--- src/rtl/pool_lin_reader.sv ---
// pool_lin_reader: captures the pooled 3x3 feature vector into a private shadow and
// streams it element by element over valid/ready. Build option: POOL_LIN_READER_RELU_EN.
module pool_lin_reader #(
    parameter int N_ELEM = 9,
    parameter int DW     = 8,
    localparam int IDX_W = (N_ELEM > 1) ? $clog2(N_ELEM) : 1
) (
    input  logic                   clk,
    input  logic                   rst_n,
    input  logic                   start,
    input  logic [N_ELEM*DW-1:0]   pool_lin_reg,
    output logic [DW-1:0]          out_data,
    output logic [IDX_W-1:0]       out_idx,
    output logic                   out_valid,
    input  logic                   out_ready,
    output logic                   out_last,
    output logic                   busy,
    output logic                   done,
    output logic                   overrun
);

    localparam logic       ST_IDLE  = 1'b0;
    localparam logic       ST_SEND  = 1'b1;
    localparam logic [IDX_W-1:0] LAST_IDX = IDX_W'(N_ELEM - 1);

    logic                  state_q,   state_d;
    logic [N_ELEM*DW-1:0]  shadow_q,  shadow_d;
    logic [IDX_W-1:0]      idx_q,     idx_d;
    logic                  done_q,    done_d;
    logic                  overrun_q, overrun_d;

    logic                  sending;
    logic                  handshake;
    logic                  at_last;
    logic [DW-1:0]         elem_sel;
    logic [DW-1:0]         elem_out;

    assign sending   = (state_q == ST_SEND);
    assign at_last   = (idx_q == LAST_IDX);
    assign handshake = sending & out_ready;

    // NOTE: every variable written in an always_comb gets a default first, otherwise an
    // untaken branch leaves it holding its old value and a latch is inferred.
    always_comb begin
        state_d   = state_q;
        shadow_d  = shadow_q;
        idx_d     = idx_q;
        done_d    = 1'b0;
        overrun_d = overrun_q;

        case (state_q)
            ST_IDLE: begin
                if (start) begin
                    shadow_d  = pool_lin_reg;
                    idx_d     = '0;
                    state_d   = ST_SEND;
                    overrun_d = 1'b0;
                end
            end
            ST_SEND: begin
                // The shadow is owned by the stream until the last handshake.
                if (start) begin
                    overrun_d = 1'b1;
                end
                if (handshake) begin
                    if (at_last) begin
                        state_d = ST_IDLE;
                        idx_d   = '0;
                        done_d  = 1'b1;
                    end else begin
                        idx_d = idx_q + 1'b1;
                    end
                end
            end
            default: begin
                state_d = ST_IDLE;
                idx_d   = '0;
            end
        endcase
    end

    // Explicit compare-select keeps the index in range without a variable part-select.
    always_comb begin
        elem_sel = '0;
        for (int k = 0; k < N_ELEM; k++) begin
            if (idx_q == IDX_W'(k)) begin
                elem_sel = shadow_q[k*DW +: DW];
            end
        end
    end

`ifdef POOL_LIN_READER_RELU_EN
    assign elem_out = elem_sel[DW-1] ? '0 : elem_sel;
`else
    assign elem_out = elem_sel;
`endif

    // NOTE: sequential state uses non-blocking assignments so every flop samples the
    // pre-edge value of its neighbours; blocking here would create order-dependent races.
    // The shadow is a handful of flops, not a RAM, so it is reset along with the rest.
    always_ff @(posedge clk or negedge rst_n) begin
        if (!rst_n) begin
            state_q   <= ST_IDLE;
            shadow_q  <= '0;
            idx_q     <= '0;
            done_q    <= 1'b0;
            overrun_q <= 1'b0;
        end else begin
            state_q   <= state_d;
            shadow_q  <= shadow_d;
            idx_q     <= idx_d;
            done_q    <= done_d;
            overrun_q <= overrun_d;
        end
    end

    assign out_valid = sending;
    assign busy      = sending;
    assign out_idx   = idx_q;
    assign out_last  = sending & at_last;
    assign out_data  = sending ? elem_out : '0;
    assign done      = done_q;
    assign overrun   = overrun_q;

endmodule
--- config.mk ---
export PLATFORM = asap7
export DESIGN_NAME = pool_lin_reader
export DESIGN_NICKNAME = d
export VERILOG_FILES = /design/src/rtl/pool_lin_reader.sv
export SDC_FILE = /design/constraint.sdc
export NUM_CORES = 1
export LEC_CHECK = 0
export ABC_AREA = 1
export BUFFER_PORTS_ARGS = -buffer_cell BUFx2_ASAP7_75t_R
export CAP_MARGIN = 30
export CORE_MARGIN = 1
export CORE_UTILIZATION = 45
export CORNER = WC
export CTS_CLUSTER_DIAMETER = 30
export CTS_CLUSTER_SIZE = 16
export DETAILED_ROUTE_END_ITERATION = 10
export PLACE_DENSITY = 0.71
export SYNTH_ARGS = -nofsm -noshare
export SYNTH_HDL_FRONTEND = slang
export SYNTH_SLANG_ARGS = --single-unit
--- constraint.sdc ---
# times in ps, capacitances in fF
create_clock -name clk -period 380 [get_ports clk]
set_clock_uncertainty 5 [all_clocks]
set_input_delay 57 -clock clk [delete_from_list [all_inputs] [get_ports clk]]
set_output_delay 57 -clock clk [all_outputs]
set_load 10 [all_outputs]
### Word level (Yosys, flattened, before mapping)

Index checks and enable logic that the tools add are counted.

* output and inout port bits: 17
* input bits: 76
* flip-flop bits (word level): 79
* word-level logic and storage cells: 48

* bitwise logic cells: 3
* $add $sub $neg: 1
* eq/ne operators: 11
* reductions and logical operators: 4
* mux-type cells: 24

Operators with widths (number)
* two-way mux 8 bit: 10
* == test 4 x 3 -> 1 bit, second input constant: 4
* two-way mux 4 bit: 3
* == test 4 x 2 -> 1 bit, second input constant: 2
* two-way mux 1 bit: 8
* case mux 4 bit (2 select lines): 1
* AND reduction 2 bit: 3
* adder 4 x 1 -> 4 bit, second input constant: 1
* == test 4 x 1 -> 1 bit, second input constant: 1
* == test 4 bit, second input constant: 1
* zero test 4 bit: 1
* != test 2 bit, second input constant: 2
* case mux 1 bit (2 select lines): 2
* AND 1 bit: 2
* != test 2 x 1 -> 1 bit, second input constant: 1
* NOT 1 bit: 1

### Longest topological paths before layout

Gate-level depths: netlist (run 1).

* depth after elaboration: 11
* depth in mapped cells: 8
* gate-level depth less buffers: 7

### Worst setup path before layout (run 1)

Ideal clock, no wire load.

* path kind: register -> output
* from: reg idx_q[3], in the netlist out_idx[3]
* to: out out_data[0]
* buffers on the path: 1
* setup slack: -113.8 ps
* required time: 318.0 ps
* stages on the path, launching flop included: 7
* arrival: 431.8 ps
* cells stage by stage: DFFASRHQNx1 INVx3 NOR2x1 BUFx6f AND2x2 AO21x1 OAI21x1

* cells in the longest elaborated chain, start to end: 11
* elaborated cells on any way between the ends: 19
* those cells by class: eq/ne: 8; mux: 10; reduce/logical: 1

Ends and longest elaborated chain
* from (decl): RTL line 28 `logic [IDX_W-1:0] idx_q, idx_d;`
* from (signal assigned): RTL line 111 `idx_q <= idx_d;`
* zero test 4 bit: RTL line 86 `if (idx_q == IDX_W'(k)) begin`
* two-way mux 8 bit (8 in a row): RTL line 86
* two-way mux 8 bit (*): RTL line 86
* two-way mux 8 bit (*): RTL line 121 `assign out_data = sending ? elem_out : '0;`
* to (decl): RTL line 12 `output logic [DW-1:0] out_data,`

Every way passes the cells marked *; elsewhere a longest branch is shown, timed or not.

### Worst setup path after layout (run 1)

* from: reg idx_q[1], in the netlist out_idx[1]
* to: out out_data[7]

Same word-level chain as after synthesis.

==> flow_metrics.tcl, run 1 <==
set metrics [dict create \
    outcome "complete, but fails checks" \
    violations "negative setup slack" \
    p_comb_frac 0.597 \
    die-area_um2 197 \
    syn-instance-count 449 \
    vias 5010 \
    drv_cap 0 \
    power.internal_uw 706 \
    clock-sinks 79 \
    p_clk_frac 0.100 \
    ys_ff_latch 79 \
    drcViolationCount 0 \
    clock.fmax_ghz 1.83 \
    setup_viol 12 \
    ff_latch_area_um2 29.9 \
    fin_crit_sh 1.44 \
    grt_use_total 0.0960 \
    setup_ws_ps -167 \
    clock_latency_ps 94 \
    cts_buffers 9 \
    crit_arrival_ps 485 \
    required_ps 318 \
    end_kind "primary output" \
    drt_iter0_markers 123 \
    grt_pass1_vias 4804 \
    start_util 0.457 \
    p_per_area_nw_per_um2 14000 \
    switching_share 0.429 \
    grt_max_degree 45 \
    fin_cells 799 \
    synth_cell_types 30 \
    grt_pass1_wl_um 2390 \
    core_um2 142 \
    final_common_cell "BUFx2" \
    period_minus_slack_ps 547 \
    drt-total-wl_um 1490 \
    maxSlewHeadroom 0.465 \
    worst_hold_slack_ps 3.54 \
    firstDrtPassIters 4 \
    drive_gt1_frac 0.356 \
    cts-root-buf "BUFx4" \
    die_w_um 14.0 \
    worst_slew_pin_slew_ps 171 \
    overflow 0 \
    dp.cells 714 \
    syn_area_per_cell_um2 0.145 \
    cts_tree "done" \
    h-tree-depth 3 \
    drtAntennaViolNets 0 \
    p_sw_uw 530 \
    cp-start-kind "register" \
    synth_seq_area_share 0.460 \
    area_delta_synth_final_pct 35.4 \
    die_y_um 14.0 \
    leakagePower_nw 940 \
    io_pins 93 \
    critical_path_class "reg2out" \
    viasPerCell 6.27 \
    antenna_cells 0 \
    clk_pin_slew_ps 38 \
    rsz0062_at_grt "yes" \
    nFillCells 713 \
    multi_input_area_um2 29.8 \
    syn_area_um2 65.1 \
    numPortBuffers 92 \
    ir_drop_mv 3.77 \
    min_path_type "in2reg" \
    globalplace.congestion 0.583 \
    final_cell_mix "BUFx2, AO21x1, DFFASRHQNx1, TIEHIx1, AND3x1" \
    ys_warn_count 1 \
    wl_per_cell_um 1.86 \
    clockBufferDepth 2 \
    power_frac_seq 0.303 \
    dp_hpwl_um 1110 \
    slew_violations 0 \
    crit_fanout 8 \
    core.rowCount 44 \
    nNetsFinal 782 \
    hold_violations 0 \
]
-- power groups by stage --
stage	clock, mW	sequential [mW]	combinational [mW]
floorplan	0	0.370	0.522
global route	0.130	0.379	0.769
detailed placement	0	0.380	0.631
global placement	0	0.379	0.624
finish	0.124	0.374	0.739
CTS	0.124	0.374	0.719
-- registers in the layout, indices dropped and copies added, names as in the netlist --
register and flops:
shadow_q 72, out_idx 4, done 1, busy 1, overrun 1
-- cell families (layout without fill, tap and decap cells) --
family          Yosys count  in the layout  share of synthesized area
buf+inv                  88            271                     0.0913
compound gates          122            122                      0.189
other cells               1             79                   0.000672
simple gates            157            158                      0.254
xor+xnor                  2              2                    0.00493
flops                    79             79                      0.460
-- layout make-up --
cell class	count	area share
Sequential cell	79	0.340
Multi-Input combinational cell	282	0.338
Timing Repair Buffer	199	0.204
Tie cell	79	0.0392
Inverter	56	0.0307
Tap cell	88	0.0291
Clock buffer	12	0.0159
Clock inverter	4	0.00364
-- metal layers --
| metal | global-route usage | vias to the layer above | routed length (um) |
|---|---|---|---|
| M1 | - | 1917 | - |
| M7 | 0 | - | 0 |
| M2 | 0.219 | 2712 | 559 |
| M4 | 0.0258 | 59 | 148 |
| M3 | 0.187 | 322 | 716 |
| M5 | 0.0388 | 0 | 64 |
| M6 | 0 | 0 | 0 |
-- worst max-delay path, stage by stage (launching register included) --
cell and delay (ps):
DFFASRHQNx1 114, BUFx3 47, AND2x4 34, AND3x4 41
NOR2x2 25, INVx3 26, AO21x1 39, OAI21x1 23
BUFx6f 39
-- final timing paths --
check | start | endpoint | slack, ps | cells after the start
setup / recovery | out_idx[1] | out_data[7] | -167 | 8
setup reg to reg | out_idx[1] | out_idx[0] | 2 | 8
max in group asynchronous | rst_n | shadow_q[1] | 295 | 3
hold / removal | pool_lin_reg[69] | shadow_q[69] | 4 | 3
hold reg to reg | shadow_q[50] | shadow_q[50] | 98 | 2
min in group asynchronous | rst_n | shadow_q[24] | 10 | 3
-- Yosys cell counts (all sizes together) --
master     number  area share
AO22            1      0.0020
XOR2            2      0.0049
AOI211         11       0.030
AOI21           5      0.0090
INV            56       0.040
AND3           51       0.070
NAND3          24       0.059
OA21            1      0.0016
BUF            32       0.051
OAI21          16       0.029
TIEHI           1     0.00067
NOR3            8       0.020
OR2             6      0.0081
AO21           87        0.12
OR3             1      0.0013
NAND2          20       0.029
AND2            8       0.013
NOR2           39       0.054
DFFASRHQN      79        0.46
AO32            1      0.0018
-- through the flow --
step	instance area, um^2	worst slack [ps]	utilization	power (mW)	setup TNS, ps
detailed placement	78.3	-83.5	0.550	1.01	-944
CTS	85.3	-161	0.599	1.22	-1385
global route	88.2	-182	0.619	1.28	-1637
finish	88.2	-167	0.619	1.24	-1452
floorplan	68.8	-104	-	0.891	-745
global placement	78.3	-75.5	0.550	1.00	-705
-- what timing repair did --
action	in CTS	in global routing
setup endpoints to repair	61	85
cloned	2	0
hold endpoints to repair	57	18
setup buffers	7	9
hold buffers	35	18
pin swaps	8	2
resized for setup	73	21
No activity file was read; power rests on OpenSTA's default activity.
==> run 2, diff against run 1 <==
- SKIP_CTS_REPAIR_TIMING: unset -> 1
==> flow_metrics.tcl, run 2 (synthesis gave the netlist of run 1 again) <==
set metrics [dict create \
    min_path_type "in2reg" \
    cp-start-kind "register" \
    p_per_area_nw_per_um2 14000 \
    cts_tree "done" \
    area_delta_synth_final_pct 35.4 \
    nNetsFinal 781 \
    drv_cap 0 \
    crit_arrival_ps 480 \
    worst_slew_pin_slew_ps 170 \
    viasPerCell 6.27 \
    drcViolationCount 0 \
    use_m2 0.213 \
    required_ps 318 \
    clock-sinks 79 \
    drt_iter0_markers 81 \
    grt_pass1_wl_um 2300 \
    dpl_cell_area_um2 78.3 \
    die_w_um 14.0 \
    start_util 0.457 \
    finish.instance_area_um2 88.2 \
    core.rowCount 44 \
    maxSlewHeadroom 0.468 \
    m4_usage 0.0264 \
    grt_max_degree 45 \
    die_y_um 14.0 \
    period_minus_slack_ps 542 \
    outcome "complete, but fails checks" \
    core_um2 142 \
    use_m3 0.177 \
    fin_cells 798 \
    firstDrtPassIters 4 \
    die-area_um2 197 \
    post-route-util 0.619 \
    leakagePower_nw 945 \
    wl_per_cell_um 1.86 \
    busiest_layer "M2" \
    crit_fanout 8 \
    clock_latency_ps 93 \
    drtAntennaViolNets 0 \
    dp_slack_ps -83.5 \
    regMostFlops "shadow_q" \
    cts_buffers 9 \
    setup-tns-final_ps -1402 \
    io_pins 93 \
    hold_violations 0 \
    numPortBuffers 92 \
    grt_use_total 0.0928 \
    ff_latch_area_um2 29.9 \
    clk_pin_slew_ps 39 \
    rsz0062_at_grt "yes" \
    largest_reg_flops 72 \
    final_common_cell "BUFx2" \
    worst_hold_slack_ps 3.27 \
    vias 5003 \
    grt_pass1_vias 4612 \
    dp.cells 714 \
    clockBufferDepth 2 \
    fin_crit_sh 1.43 \
    clock.fmax_ghz 1.84 \
    multi_input_area_um2 29.8 \
    power_mw 1.24 \
    h-tree-depth 3 \
    nFillCells 714 \
    overflow 0 \
    dp_hpwl_um 1110 \
    antenna_cells 0 \
    setup_ws_ps -162 \
    cts-root-buf "BUFx4" \
    violations "negative setup slack" \
    globalplace.congestion 0.583 \
    setup_viol 12 \
    slew_violations 0 \
    drive_gt1_frac 0.354 \
    drt-total-wl_um 1490 \
    ir_drop_mv 3.72 \
    critical_path_class "reg2out" \
    final_cell_mix "BUFx2, AO21x1, DFFASRHQNx1, TIEHIx1, AND3x1" \
    end_kind "primary output" \
]
==> run 2: cell count changes in the layout (fill, tap and decap cells not counted) <==
| cell | change |
|---|---|
| BUFx3 | +2 |
| INVx5 | +1 |
| NAND2x1 | +1 |
| BUFx10 | +1 |
| INVx3 | -1 |
| BUFx2 | -3 |
| NAND2x2 | -1 |
| BUFx6f | -2 |
| BUFx4f | +1 |
==> run 2: critical path: stages, from the launching register on <==
cell and delay, ps:
DFFASRHQNx1 113, BUFx3 47, AND2x4 34, AND3x4 41, NOR2x2 24, INVx3 22, AO21x1 40, OAI21x1 24
BUFx6f 39
==> run 2: worst paths after layout <==
path	start	endpoint	slack, ps	cells after the start
hold / removal	pool_lin_reg[69]	shadow_q[69]	3	3
hold reg to reg	shadow_q[50]	shadow_q[50]	99	2
min in group asynchronous	rst_n	shadow_q[24]	10	3
setup reg to reg	out_idx[1]	out_idx[0]	2	8
max in group asynchronous	rst_n	shadow_q[2]	295	3
setup / recovery	out_idx[1]	out_data[0]	-162	8
==> run 2: area by class of cell <==
type                            instances  area share
Clock inverter                          4     0.00364
Inverter                               56      0.0311
Tap cell                               88      0.0291
Timing Repair Buffer                  198       0.204
Sequential cell                        79       0.340
Clock buffer                           12      0.0159
Multi-Input combinational cell        282       0.338
Tie cell                               79      0.0392
==> run 2: power by group <==
group | switching, mW | total [mW] | internal [mW]
Combinational | 0.409 | 0.738 | 0.329
Sequential | 0.0535 | 0.374 | 0.320
Clock | 0.0670 | 0.123 | 0.0563
Total | 0.529 | 1.24 | 0.705
==> run 2: routing by layer <==
layer | vias to the layer above | wire (um)
M1 | 1915 | -
M2 | 2704 | 544
M3 | 321 | 712
M4 | 63 | 159
M5 | 0 | 69
M6 | 0 | 0
M7 | - | 0
==> run 3, diff against run 2 <==
- CORE_UTILIZATION: 45 -> 51
- PLACE_DENSITY: 0.71 -> 0.78
==> flow_metrics.tcl, run 3 (synthesis gave the netlist of run 1 again) <==
set metrics [dict create \
    setup-tns-final_ps -1350 \
    vias 5007 \
    maxSlewHeadroom 0.535 \
    use_m2 0.226 \
    fin_crit_sh 1.41 \
    crit_arrival_ps 473 \
    start_util 0.524 \
    p_per_area_nw_per_um2 14000 \
    dp.cells 707 \
    use_m3 0.185 \
    globalplace.congestion 0.601 \
    clock.fmax_ghz 1.87 \
    cts_tree "done" \
    violations "negative setup slack" \
    overflow 0 \
    busiest_layer "M2" \
    nNetsFinal 771 \
    end_kind "primary output" \
    area_delta_synth_final_pct 32.4 \
    h-tree-depth 3 \
    outcome "complete, but fails checks" \
    rsz0062_at_grt "yes" \
    ir_drop_mv 10.6 \
    slew_violations 0 \
    dp_hpwl_um 1080 \
    ff_latch_area_um2 29.9 \
    hold_violations 0 \
    numPortBuffers 92 \
    final_common_cell "BUFx2" \
    m4_usage 0.0293 \
    grt_max_degree 46 \
    min_path_type "in2reg" \
    multi_input_area_um2 29.6 \
    fin_cells 782 \
    grt_pass1_vias 4482 \
    drive_gt1_frac 0.340 \
    largest_reg_flops 72 \
    cp-start-kind "register" \
    crit_fanout 4 \
    regMostFlops "shadow_q" \
    drt_iter0_markers 131 \
    antenna_cells 0 \
    drv_cap 0 \
    clock_latency_ps 93 \
    grt_use_total 0.0963 \
    cts_buffers 9 \
    worst_slew_pin_slew_ps 149 \
    die_y_um 13.3 \
    required_ps 318 \
    final_cell_mix "BUFx2, AO21x1, DFFASRHQNx1, TIEHIx1, AND3x1" \
    clk_pin_slew_ps 37 \
    wl_m4_um 150 \
    setup_viol 11 \
    nFillCells 615 \
    die_w_um 13.3 \
    dr_wl_m3_um 720 \
    wl_per_cell_um 1.88 \
    grt_pass1_wl_um 2180 \
    wl_m2_um 527 \
    firstDrtPassIters 4 \
    leakagePower_nw 891 \
    core_um2 124 \
    period_minus_slack_ps 535 \
    clock-sinks 79 \
    post-route-util 0.694 \
    worst_hold_slack_ps 3.95 \
    clockBufferDepth 2 \
    drcViolationCount 0 \
    cts-root-buf "BUFx4" \
    core.rowCount 41 \
    setup_ws_ps -155 \
    critical_path_class "reg2out" \
    io_pins 93 \
    drt-total-wl_um 1470 \
    drtAntennaViolNets 0 \
    viasPerCell 6.40 \
    die-area_um2 177 \
]
-- run 3: cell types whose count changed in the layout (fill, tap and decap cells not counted), moves of 2 or more --
cell,before,now
BUFx12f,8,4
BUFx3,17,11
BUFx6f,21,24
INVx3,5,3
BUFx10,3,1
INVx4,5,8
BUFx2,150,148
-- run 3: power breakdown --
group	internal, mW	switching, mW
Combinational	0.309	0.402
Sequential	0.320	0.0530
Clock	0.0548	0.0676
Total	0.684	0.523
-- run 3: final timing paths --
check	from	endpoint	slack (ps)	depth (start not counted)
worst max-delay path	out_idx[3]	out_data[6]	-155	9
worst min-delay path	pool_lin_reg[26]	shadow_q[26]	4	3
worst max register to register	out_idx[1]	out_idx[0]	10	8
worst min register to register	shadow_q[44]	shadow_q[44]	97	2
max in group asynchronous	rst_n	shadow_q[63]	314	3
min in group asynchronous	rst_n	shadow_q[18]	7	3
-- run 3: final cells by class --
type,instances,area share
Tap cell,82,0.0277
Inverter,56,0.0318
Tie cell,79,0.0401
Timing Repair Buffer,187,0.190
Sequential cell,79,0.347
Clock inverter,4,0.00389
Multi-Input combinational cell,282,0.343
Timing Repair inverter,1,0.000676
Clock buffer,12,0.0159
-- run 3: critical path, stage by stage (launching register included) --
cell	delay, ps
DFFASRHQNx1	118
BUFx3	46
INVx4	15
NOR2x2	19
AND2x2	43
AO21x1	37
INVx1	17
AOI21x1	19
OAI21x1	25
BUFx6f	38
-- run 3: per-stage QoR --
| stage | cell area (um^2) | power [mW] | setup slack (ps) |
|---|---|---|---|
| finish | 86.2 | 1.21 | -155 |
| floorplan | 68.8 | 0.891 | -104 |
| global placement | 78.1 | 0.997 | -66.1 |
| global route | 86.2 | 1.25 | -174 |
| detailed placement | 78.1 | 1.01 | -68.0 |
| CTS | 79.8 | 1.13 | -175 |
-- run 3: layer usage --
metal  part of all wire  vias to the layer above
M2                 0.36                     2679
M7                    0                        -
M3                 0.49                      372
M4                 0.10                       61
M6                    0                        0
M1                    -                     1895
M5                0.047                        0
